### config.mk
export PLATFORM = ihp-sg13g2
export DESIGN_NAME = sl_tx_arbiter
export DESIGN_NICKNAME = d
export VERILOG_FILES = /design/src/rtl/sl_tx_arbiter.sv
export SDC_FILE = /design/constraint.sdc
export NUM_CORES = 1
export LEC_CHECK = 0
export BUFFER_PORTS_ARGS = -buffer_cell sg13g2_buf_2
export CORE_MARGIN = 22
export CORE_UTILIZATION = 41
export CTS_CLUSTER_DIAMETER = 100
export DETAILED_ROUTE_END_ITERATION = 8
export GPL_TIMING_DRIVEN = 0
export PLACE_DENSITY = 0.79
export SLEW_MARGIN = 20
export SYNTH_ARGS = -nofsm -noshare
export SYNTH_HDL_FRONTEND = slang
export SYNTH_SLANG_ARGS = --single-unit
export TNS_END_PERCENT = 5
### constraint.sdc
create_clock -name clk -period 3.25 [get_ports clk]
set_input_delay 0.1625 -clock clk [delete_from_list [all_inputs] [get_ports clk]]
set_output_delay 0.1625 -clock clk [all_outputs]
set_load 0.02 [all_outputs]
### src/rtl/sl_tx_arbiter.sv
// Two-requester arbiter and launch sequencer for the shared SL transmitter,
// with programmable inter-word gap and a completion watchdog.
module sl_tx_arbiter #(
    parameter int DATA_W = 32,
    parameter int GAP_W  = 8,
    parameter int TO_W   = 12
) (
    input  logic              clk,
    input  logic              rst_n,
    input  logic              req0,
    input  logic [DATA_W-1:0] data0,
    output logic              ack0,
    input  logic              req1,
    input  logic [DATA_W-1:0] data1,
    output logic              ack1,
    input  logic              cfg_en,
    input  logic              cfg_prio,
    input  logic [GAP_W-1:0]  cfg_gap,
    input  logic              err_clr,
    output logic              tx_start,
    output logic [DATA_W-1:0] tx_data,
    input  logic              tx_done,
    output logic              owner,
    output logic              busy,
    output logic              err
);

    typedef enum logic [1:0] {IDLE, SEND, GAP} state_t;

    // Last watchdog count before the 2^TO_W-1 limit is reached.
    localparam logic [TO_W-1:0] WD_LAST = {{(TO_W-1){1'b1}}, 1'b0};

    state_t            state;
    logic [TO_W-1:0]   wd_cnt;
    logic [GAP_W-1:0]  gap_cnt;
    logic              last;
    logic              pick1;
    logic              done_ok;
    logic              wd_hit;

    always_comb begin
        pick1 = 1'b0;
        if (req1 && !req0)
            pick1 = 1'b1;
        else if (req0 && req1 && !cfg_prio)
            pick1 = ~last;
    end

    // A done pulse coinciding with the launch belongs to no word yet.
    assign done_ok = tx_done && !tx_start;
    assign wd_hit  = (wd_cnt == WD_LAST);
    assign busy    = (state != IDLE);

    always_ff @(posedge clk or negedge rst_n) begin
        if (!rst_n) begin
            state    <= IDLE;
            wd_cnt   <= '0;
            gap_cnt  <= '0;
            last     <= 1'b1;
            ack0     <= 1'b0;
            ack1     <= 1'b0;
            tx_start <= 1'b0;
            tx_data  <= '0;
            owner    <= 1'b0;
            err      <= 1'b0;
        end else begin
            ack0     <= 1'b0;
            ack1     <= 1'b0;
            tx_start <= 1'b0;
            if (err_clr)
                err <= 1'b0;
            case (state)
                IDLE: begin
                    if (cfg_en && (req0 || req1)) begin
                        ack0     <= ~pick1;
                        ack1     <= pick1;
                        tx_start <= 1'b1;
                        tx_data  <= pick1 ? data1 : data0;
                        owner    <= pick1;
                        last     <= pick1;
                        wd_cnt   <= '0;
                        state    <= SEND;
                    end
                end
                SEND: begin
                    wd_cnt <= wd_cnt + TO_W'(1);
                    if (done_ok || wd_hit) begin
                        if (!done_ok)
                            err <= 1'b1;
                        if (cfg_gap != '0) begin
                            gap_cnt <= cfg_gap;
                            state   <= GAP;
                        end else begin
                            state <= IDLE;
                        end
                    end
                end
                GAP: begin
                    gap_cnt <= gap_cnt - GAP_W'(1);
                    if (gap_cnt == GAP_W'(1))
                        state <= IDLE;
                end
                default: state <= IDLE;
            endcase
        end
    end

endmodule
# ---- Yosys cells after proc, flatten, opt, wreduce, memory -nomap -nowiden
# Cells that the tools add are included.
dict set report totals {
  regBits 60
  inputBits 80
  out_inout_bits 38
  word_cells 64
}
dict set report op_classes {
  n_addsub 2
  eq_ne 8
  n_mux 23
  bitwise 2
  reduce_logical 19
}
# op n
set ops {}
lappend ops {{32-bit two-way mux} 1}
lappend ops {{12-bit case mux with 2 select lines} 1}
lappend ops {{8-bit two-way mux} 2}
lappend ops {{8-bit case mux with 2 select lines} 1}
lappend ops {{12-bit by 1-bit adder with 12-bit output (second input constant)} 1}
lappend ops {{12-bit equality test (second input constant)} 1}
lappend ops {{1-bit two-way mux} 12}
lappend ops {{12-bit two-way mux} 1}
lappend ops {{8-bit by 1-bit equality test with 1-bit output (second input constant)} 1}
lappend ops {{2-bit two-way mux} 4}
lappend ops {{2-bit != test (second input constant)} 4}
lappend ops {{8-bit nonzero test} 1}
lappend ops {{8-bit by 1-bit subtractor with 8-bit output (second input constant)} 1}
lappend ops {{2-bit case mux with 3 select lines} 1}
lappend ops {{3-bit AND reduction} 2}
lappend ops {{2-bit nonzero test} 3}
lappend ops {{1-bit logical AND} 5}
lappend ops {{2-bit AND reduction} 2}
lappend ops {{1-bit zero test} 3}
lappend ops {{2-bit by 1-bit equality test with 1-bit output (second input constant)} 1}
lappend ops {{2-bit equality test (second input constant)} 1}
lappend ops {{2-bit zero test} 1}
lappend ops {{1-bit logical OR} 2}
lappend ops {{1-bit NOT} 2}

# ---- Depth between registers and ports, before layout
# Gate-level depths: netlist of the first run.
dict set report logic_depth {
  depth_word 7
  ltp_mapped 8
  mapped_depth_nobuf 5
}

# ---- Worst setup path after synthesis of the first run
# OpenSTA, ideal clock, no wires.
dict set report synth_path {
  kind {flip-flop to flip-flop}
  start {reg wd_cnt[2]}
  end {reg gap_cnt[7]}
  arrival_ns 0.991
  required_ns 3.128
  setup_slack_ns 2.137
  path_stages_with_launch 7
  n_path_buf 1
  period_less_slack_ns 1.113
  path_cell_list {dfrbpq_1 -> and4_2 -> nand4_1 -> and2_1 -> buf_4 -> a21o_1 -> mux2_1}
}
dict set report synth_via {
  elab_chain_cells 4
}
# element line
set synth_lines {}
lappend synth_lines {{start: declaration} 34} ;# logic [TO_W-1:0] wd_cnt;
lappend synth_lines {{start signal: assignment} 86} ;# wd_cnt <= wd_cnt + TO_W'(1);
lappend synth_lines {{12-bit equality test} 51} ;# assign wd_hit = (wd_cnt == WD_LAST);
lappend synth_lines {{1-bit logical OR} 87} ;# if (done_ok || wd_hit) begin
lappend synth_lines {{2-bit != test (no source line)} -}
lappend synth_lines {{3-bit AND reduction (no source line)} -}
lappend synth_lines {{end signal: assignment} 91} ;# gap_cnt <= cfg_gap;
lappend synth_lines {{end signal: assignment} 99} ;# gap_cnt <= gap_cnt - GAP_W'(1);
lappend synth_lines {{end: declaration} 35} ;# logic [GAP_W-1:0] gap_cnt;
# Every way passes these cells.
# A chain may end at the register's enable or synchronous reset.

# ---- Worst setup path in the final report of the first run
dict set report layout_path {
  start {reg state[1]}
  end {reg tx_data[0]}
}
dict set report layout_via {
  elab_chain_cells 2
}
# element line
set layout_lines {}
lappend layout_lines {{start: declaration} 33} ;# state_t state;
lappend layout_lines {{start signal: assignment} 56} ;# state <= IDLE;
lappend layout_lines {{start signal: assignment} 82} ;# state <= SEND;
lappend layout_lines {{start signal: assignment} 92} ;# state <= GAP;
lappend layout_lines {{2-bit zero test} 72} ;# case (state)
lappend layout_lines {{2-bit AND reduction (no source line)} -}
lappend layout_lines {{end signal: assignment} 78} ;# tx_data <= pick1 ? data1 : data0;
lappend layout_lines {{end: declaration} 21} ;# output logic [DATA_W-1:0] tx_data,
# Every way passes these cells.

==> results of run 1 <==
## worst min path at each step
| stage | startpoint | end | depth (start not counted) |
|---|---|---|---|
| after global placement | last | last | 2 |
| after CTS | err_clr | err | 3 |
| final | data1[29] | tx_data[29] | 3 |
| after floorplan | rst_n | ack0 | 0 |
| after detailed placement | err | err | 2 |
| after global routing | data1[7] | tx_data[7] | 3 |
## cell families (layout without fill, tap and decap cells)
logic type	after synthesis	after routing
AOI/OAI and AO/OA	111	111
xor gates and xnor gates	4	4
buffers and inverters	32	198
DFF	60	60
muxes	2	2
and+or+nand+nor	134	134
## power breakdown
part	switching [mW]	internal, mW	total, mW
Clock	0.207	0.373	0.580
Sequential	0.116	1.39	1.51
Combinational	0.512	0.351	0.863
Total	0.835	2.11	2.95
## flip-flops by register name, indices dropped and copies added, names as in the netlist
register,count
last,1
ack1,1
ack0,1
wd_cnt,12
tx_data,32
gap_cnt,8
tx_start,1
state,2
err,1
owner,1
## per-stage QoR
stage	setup slack (ns)	cell area (µm²)
after floorplan	2.14	5520
after global placement	1.95	6580
after detailed placement	1.68	6770
after CTS	1.67	7190
after global routing	1.57	7200
final	1.69	7200
## routing by layer
metal,vias up,share of wire,track usage
Metal5,-,0,0
Metal4,0,0.012,0
Metal3,38,0.51,0.136
Metal2,1368,0.48,0.168
Metal1,1562,-,-
## what timing repair did
action / 4_1_cts / 5_1_grt
setup endpoints to repair: 0 / 0
hold endpoints to repair: 0 / 1
hold buffers: 0 / 1
## critical path: stages, from the launching register on
cell and delay [ns]:
dfrbpq_1 0.17, buf_2 0.08, buf_1 0.13, or2_1 0.14, or2_1 0.11, buf_2 0.13
inv_2 0.05, buf_1 0.17, buf_2 0.14, buf_1 0.17, nor2_1 0.07, a21oi_1 0.08
## layout by cell type, fill, tap and decap left out, types with 7 or more instances in the layout
cell type,netlist,final
nor3_1,7,7
o21ai_1,15,15
a21oi_1,78,78
inv_1,14,18
a21o_1,9,9
nor2b_1,35,35
buf_2,9,126
nand2_1,13,13
buf_8,0,16
buf_1,7,34
nor2_1,42,42
dfrbpq_1,60,60
## layout make-up
cell class                 count  area (µm²)
fill                         754        5910
multi-input combinational    251        2350
clock inverter                 4        21.8
buffer                        17         147
sequential                    60        2940
inverter                      15        83.5
clock buffer                  17         392
timing repair buffer         145        1270
==> run metrics, run 1 <==
status=complete, but fails checks; failing checks=max-fanout violations; fin crit period=1.56 ns; max_cap viols=0; final max-slew violation count=0; Critical path origin=state[1]; post-detailed-placement half-perimeter wirelength=11800 µm; area growth from synthesis to final layout=30.6%; Non-Filler Instances=509; Metal4 routed WL=173 µm; critical path type=flop to flop; # rows=30; Die X=160 µm; gpl congestion=0.618; CTS tree=built; Worst R2R Setup Slack=1.69 ns; detailed-route via count=2968; top cell type by total area after synthesis=dfrbpq_1; Total Wirelength=14200 µm; Syn Std Cell Area=5520 µm²; final setup TNS=0 ns; Num CTS Buffers=17; n_diodes=0; xor-xnor portion of the synthesized cell area=0.0105; Die Y=160 µm; Synth Flop Type=dfrbpq_1; CTS max path bufs=2; count of final setup violators=0; CTS Root Cell=buf_4; Core ar.=13100 µm²; most frequent cell after synthesis=a21oi_1; ANT nets after route=0; commonest cells in the netlist=a21oi_1, dfrbpq_1, nor2_1, nor2b_1, o21ai_1; Setup crit end=tx_data[0]; Setup Skew=0.00306 ns; synth warn=1; multiplexer share of the synthesized area=0.00658; Tap Count=0; slew at the pin closest to its max-slew limit=0.325 ns; Pwr Total=2.95 mW; worst min path class=input port to flop; number of remaining DRC errors=0; Compound-Gate Fraction of Synth Area=0.194; level count of the clock H-tree=4; maximum VDD drop=5.46 mV; later-pin clock latency in the skew report=0.32 ns; Syn Inst Count=343; Port Buffers=117; initial antenna violation count=0; pwr dens=410 nW/µm²; vias in the first global route=3248; final hold vios=0; die area=25600 µm²; crit end category=flop; max-fanout violation count=1; clock sinks=60; Worst R2R Path Depth=11; initial DRC count=101; Crit Path Max Fanout=8; largest family of logic cells by synthesized area=simple AND/OR/NAND/NOR gates; Yosys reg bits=60; per-cell routed wire length=27.9 µm; Mapped Nets=423; Placed Instances=487; Setup Buffers After CTS=0; first-pass GRT wire length=21600 µm; Metal3 wire length=7190 µm; number of vias per cell=5.83; post-synth top area share=0.533; Worst slew margin=0.870; Worst EP required=3.44 ns; fmax=643 MHz; critical path startpoint category=flop; Arr. time, crit path=1.75 ns; sequential element share of the synthesized area=0.533; post-cts gate resize count=0; synthesized area per cell=16.1 µm²; overall global routing resource usage=0.0752; largest cells by area after synthesis=dfrbpq_1, a21oi_1, nor2b_1, nor2_1, o21ai_1; worst r2r src=state[1]; crit share post-route=0.479; Leak=411 nW; # IOs=118; RSZ-0062 raised after global routing=false; Hold WS=0.0483 ns; Yosys cell types=34; R2R Path End=tx_data[0]; NumNets Final=587; clk slew on worst S/H paths=0.03 ns; GR Overflow Total=0; layout cell share with drive strength beyond 1=0.299; Final Core Density=0.549; post-synthesis simple-gate area fraction=0.214; largest net degree at the start of global routing=17; wl on Metal2=6860 µm; starting density of the core=0.420; first-pass detailed-route iteration total=4
No activity file was read; power rests on OpenSTA's default activity.
==> inputs of run 2 (changes only) <==
--- a/config.mk
+++ b/config.mk
@@ -5,6 +5,7 @@
 export SDC_FILE = /design/constraint.sdc
 export NUM_CORES = 1
 export LEC_CHECK = 0
+export ABC_AREA = 1
 export BUFFER_PORTS_ARGS = -buffer_cell sg13g2_buf_2
 export CORE_MARGIN = 22
 export CORE_UTILIZATION = 41
==> constraint.sdc (replaced) <==
create_clock -name clk -period 1.6 [get_ports clk]
set_input_delay 0.08 -clock clk [delete_from_list [all_inputs] [get_ports clk]]
set_output_delay 0.08 -clock clk [all_outputs]
set_load 0.02 [all_outputs]
==> run 2 against run 1 <==
Compared with the run above:
- the flow finishes with violations (negative hold slack, max-fanout violations)
- worst hold slack worse by 0.071 ns
- cell area up 13%
- utilization increased by 7.7 points
- critical path depth decreased by 2
- first-iteration DRC count increased to 3.2 times the previous value
- synthesized cell count increased by 6.1%
- sequential share of layout area fell by 4.7 points
- count of clock-buffer cells in the layout stayed put
==> run metrics, run 2 <==
CTS tree=built; initial DRC count=319; worst r2r src=state[0]; # IOs=118; critical path startpoint category=flop; Worst slew margin=0.896; Num CTS Buffers=17; internal power=4.45 mW; final worst setup slack=0.0760 ns; layout cell share with drive strength beyond 1=0.260; Hold EP=tx_data[17]; overall global routing resource usage=0.0928; crit share post-route=0.952; worst min path class=input port to flop; per-cell routed wire length=29.4 µm; slew at the pin closest to its max-slew limit=0.262 ns; Die X=159 µm; clk slew on worst S/H paths=0.03 ns; detailed-route via count=3552; Hold WS=-0.0230 ns; final setup TNS=0 ns; Flop pwr share=0.487; Crit Path Max Fanout=7; Pwr Total=6.35 mW; clock sinks=60; NumNets Final=670; Placed Instances=504; CTS Root Cell=buf_4; commonest cells in the netlist=nand2_1, dfrbpq_1, nand3_1, inv_1, nor2_1; sequential element share of the synthesized area=0.544; Min-Delay Startpoint=data1[17]; Worst R2R Path Depth=9; Mapped Nets=444; crit end category=flop; post-detailed-placement half-perimeter wirelength=11000 µm; Die Y=159 µm; maximum VDD drop=12.4 mV; R2R Path End=tx_data[7]; Total Wirelength=17400 µm; Critical path origin=state[0]; fin crit period=1.52 ns; largest net degree at the start of global routing=17; pwr dens=779 nW/µm²; gpl congestion=0.617; synthesized area per cell=14.9 µm²; biggest regs=tx_data x32, wd_cnt x12, gap_cnt x8; Arr. time, crit path=1.73 ns; Worst R2R Setup Slack=0.08 ns; first-pass detailed-route iteration total=4; Final Core Density=0.626; max_cap viols=0; number of vias per cell=6.00; Tap Count=0; RSZ-0062 raised after global routing=false; vias in the first global route=3565; final max-slew violation count=0; top cell type by total area after synthesis=dfrbpq_1; Yosys cell types=22; status=complete, but fails checks; Metal4 routed WL=1370 µm; # rows=30; Metal3 wire length=7620 µm; CTS max path bufs=2; GR Overflow Total=0; Port Buffers=117; Clock power frac=0.191; most frequent cell after synthesis=nand2_1; largest cells by area after synthesis=dfrbpq_1, nand2_1, nand3_1, o21ai_1, nor2_1; post-synth top area share=0.544; most frequent cells in the layout=buf_2, nand2_1, dlygate4sd3_1; count of final setup violators=0; final hold vios=1; Syn Inst Count=364; later-pin clock latency in the skew report=0.33 ns; Sw Pwr=1.89 mW; die area=25200 µm²; critical path type=flop to flop; ANT nets after route=0; Hold Crit Depth=3; flip-flop count of the largest register after layout=32; Post-DP Area=6640 µm²; failing checks=negative hold slack, max-fanout violations; Syn Std Cell Area=5410 µm²; commonest non-fill, non-tap cell in the layout=buf_2; synth warn=1; Placement Setup Slack=0.270 ns; n_diodes=0; max-fanout violation count=1; fmax=656 MHz; Yosys reg bits=60; first-pass GRT wire length=26100 µm; Final Cell Area=8150 µm²; level count of the clock H-tree=4; initial antenna violation count=0; Core ar.=13000 µm²; starting density of the core=0.416; number of remaining DRC errors=0; Largest Register=tx_data; Leak=384 nW; Non-Filler Instances=592; wl on Metal2=8380 µm; Synth Flop Type=dfrbpq_1; switch share=0.298; Setup Skew=0.00699 ns; combinational share of power=0.322; Worst EP required=1.81 ns; area growth from synthesis to final layout=50.7%
[run 2: area by class of cell]
type / instances / area, µm²
Buffer: 12 / 149
Clock buffer: 17 / 392
Clock inverter: 4 / 21.8
Fill cell: 598 / 4860
Inverter: 36 / 203
Multi-Input combinational cell: 256 / 2120
Sequential cell: 60 / 2940
Timing Repair Buffer: 207 / 2330
[run 2: layer usage]
layer / GRT usage / part of all wire / up-vias
Metal1: - / - / 1674
Metal2: 0.229 / 0.48 / 1657
Metal3: 0.143 / 0.44 / 217
Metal4: 0.0106 / 0.079 / 4
Metal5: 0 / 0.0027 / -
[run 2: how the worst max path moves through the flow]
stage	depth (start not counted)	slack, ns	to
floorplan	8	0.59	tx_data[21]
global placement	8	0.51	tx_data[21]
detailed placement	9	0.27	tx_data[3]
CTS	9	0.06	tx_data[17]
global route	9	0.02	tx_data[7]
finish	9	0.08	tx_data[7]
[run 2: logic make-up after synthesis]
kind of cell / share of synthesized area
AOI/OAI and AO/OA: 0.0879
buffers and inverters: 0.0651
xor gates and xnor gates: 0.00537
DFF: 0.544
and+or+nand+nor: 0.298
[run 2: what timing repair did]
item / in CTS / in global routing
hold buffers: 68 / 0
endpoints found under the hold margin: 36 / 0
setup buffers: 0 / 0
resized for setup: 0 / 2
setup endpoints to repair: 0 / 3
[run 2: power by group through the flow]
stage               clock network (mW)  registers (mW)  logic (mW)
floorplan                            0            3.25       0.835
global placement                     0            3.06        1.64
detailed placement                   0            3.07        1.75
CTS                               1.21            3.07        1.96
global route                      1.28            3.12        2.22
finish                            1.21            3.09        2.04
[run 2: worst max-delay path: stages, from the launching register on]
cell	delay, ns
dfrbpq_1	0.21
inv_2	0.06
nand2_2	0.07
nand2b_1	0.09
buf_4	0.10
nor2_2	0.22
buf_8	0.14
nand2_1	0.07
nand3_1	0.06
dlygate4sd3_1	0.37
==> inputs of run 3 (changes only) <==
==> constraint.sdc (replaced) <==
create_clock -name clk -period 1.6 [get_ports clk]
set_input_delay 0.16 -clock clk [delete_from_list [all_inputs] [get_ports clk]]
set_output_delay 0.16 -clock clk [all_outputs]
set_load 0.02 [all_outputs]
==> run 3 against run 2 <==
Compared with the run above:
- the run ends with max-fanout violations unresolved
- cell area shrank 8.9%
- utilization shrank 5.6 points
- clock skew grew 0.00076 ns
- count of clock-buffer cells in the layout is the same
- sequential share of layout area grew 3.5 points
- global-route usage shrank 1.9 points
- die area is the same
- maximum frequency grew 10%
- non-clock buffer count shrank 44
- first-iteration DRC count shrank 41%
- power shrank 4.5%
- clock power is essentially flat
==> run metrics, run 3 (same netlist as run 2, synthesis figures left out) <==
status=complete, but fails checks; failing checks=max-fanout violations; max_cap viols=0; first-pass GRT wire length=20800 µm; fmax=724 MHz; Hold Buf Count CTS=8; Hold Crit Depth=3; vias in the first global route=3096; Crit Path Max Fanout=8; final hold vios=0; NumNets Final=626; CTS max path bufs=2; detailed-route via count=3078; fill count=690; biggest regs=tx_data x32, wd_cnt x12, gap_cnt x8; slew at the pin closest to its max-slew limit=0.269 ns; Setup Buffers After CTS=0; Worst R2R Setup Slack=0.22 ns; Arr. time, crit path=1.59 ns; # rows=30; Worst R2R Path Depth=9; Setup Skew=0.00775 ns; Min-Delay Startpoint=data0[24]; Largest Register=tx_data; CTS tree=built; Crit path max-delay family=simple AND/OR/NAND/NOR gates; starting density of the core=0.416; per-cell routed wire length=26.6 µm; number of remaining DRC errors=0; Leak=405 nW; count of final setup violators=0; later-pin clock latency in the skew report=0.33 ns; Worst slew margin=0.893; CTS Root Cell=buf_4; largest net degree at the start of global routing=17; Core ar.=13000 µm²; n_diodes=0; ANT nets after route=0; Port Buffers=117; clock sinks=60; clk slew on worst S/H paths=0.03 ns; Die Y=159 µm; first-pass detailed-route iteration total=4; Total Wirelength=14600 µm; overall global routing resource usage=0.0741; final max-slew violation count=0; level count of the clock H-tree=4; area growth from synthesis to final layout=37.3%; commonest non-fill, non-tap cell in the layout=buf_2; Reg area=2940 µm²; critical path startpoint category=flop; slowest CP cell=nor2_2; Num CTS Buffers=17; # IOs=118; Metal3 wire length=6770 µm; crit share post-route=0.864; Die X=159 µm; number of vias per cell=5.62; pwr dens=816 nW/µm²; final setup TNS=0 ns; fin crit period=1.38 ns; Worst EP required=1.81 ns; initial antenna violation count=0; Multi-input gate area=2120 µm²; wl on Metal2=7440 µm; worst r2r src=state[0]; GR Overflow Total=0; worst min path class=input port to flop; Metal4 routed WL=360 µm; slowest stage delay, CP=0.23 ns; Tap Count=0; CP cell instances=inv_2, nand2_2, nand2b_1, buf_4, nor2_2, buf_8, buf_1, nand2_1, nand3_1; die area=25200 µm²; Pwr Total=6.06 mW; max-fanout violation count=1; CP bufs+invs=4; post-detailed-placement half-perimeter wirelength=11000 µm; most frequent cells in the layout=buf_2, nand2_1, dfrbpq_1; R2R Path End=tx_data[23]; post-cts gate resize count=0; layout cell share with drive strength beyond 1=0.277; flip-flop count of the largest register after layout=32; crit end category=flop; RSZ-0062 raised after global routing=false; gpl congestion=0.617; maximum VDD drop=14.3 mV; critical path type=flop to flop; Hold EP=tx_data[24]; initial DRC count=188
[run 3: cell count changes in the layout (fill, tap and decap cells not counted), sizes merged]
cell | before | now
dlygate4sd3 | 67 | 23
[run 3: how the worst max path moves through the flow]
stage / startpoint / endpoint / slack (ns) / cells after the start
floorplan: state[0] / tx_data[21] / 0.59 / 8
global placement: rst_n / err / 0.46 / 1
detailed placement: req0 / tx_data[3] / 0.26 / 10
CTS: state[0] / tx_data[3] / 0.26 / 9
global route: state[0] / tx_data[23] / 0.16 / 9
finish: state[0] / tx_data[23] / 0.22 / 9
[run 3: worst reg2reg max path: stages, from the launching register on]
cell and delay (ns):
dfrbpq_1 0.21, inv_2 0.06, nand2_2 0.08, nand2b_1 0.09
buf_4 0.10, nor2_2 0.23, buf_8 0.15, buf_1 0.17
nand2_1 0.11, nand3_1 0.07
[run 3: area by class of cell]
cell class | count | area share
Multi-Input combinational cell | 256 | 0.285
Buffer | 12 | 0.0200
Clock inverter | 4 | 0.00293
Sequential cell | 60 | 0.396
Timing Repair Buffer | 163 | 0.216
Inverter | 36 | 0.0274
Clock buffer | 17 | 0.0528
[run 3: metrics by stage]
stage,util,worst slack [ns],hold WS [ns],instance area [µm²],cells
3_3_place_gp,0.497,0.461,0.281,6470,481
6_report,0.571,0.218,0.0104,7420,548
5_1_grt,0.571,0.162,0.000942,7420,548
2_1_floorplan,-,0.586,0.257,5410,364
4_1_cts,0.552,0.262,0.000126,7180,533
3_5_place_dp,0.510,0.257,0.285,6640,504
[run 3: where the power goes]
part | switching (mW) | internal [mW]
Clock | 0.429 | 0.759
Combinational | 1.09 | 0.713
Sequential | 0.236 | 2.83
Total | 1.75 | 4.31
[run 3: metal layers]
layer | up-vias | part of all wire | global-route usage
Metal5 | - | 0 | 0
Metal1 | 1585 | - | -
Metal3 | 83 | 0.46 | 0.126
Metal2 | 1410 | 0.51 | 0.177
Metal4 | 0 | 0.025 | 0
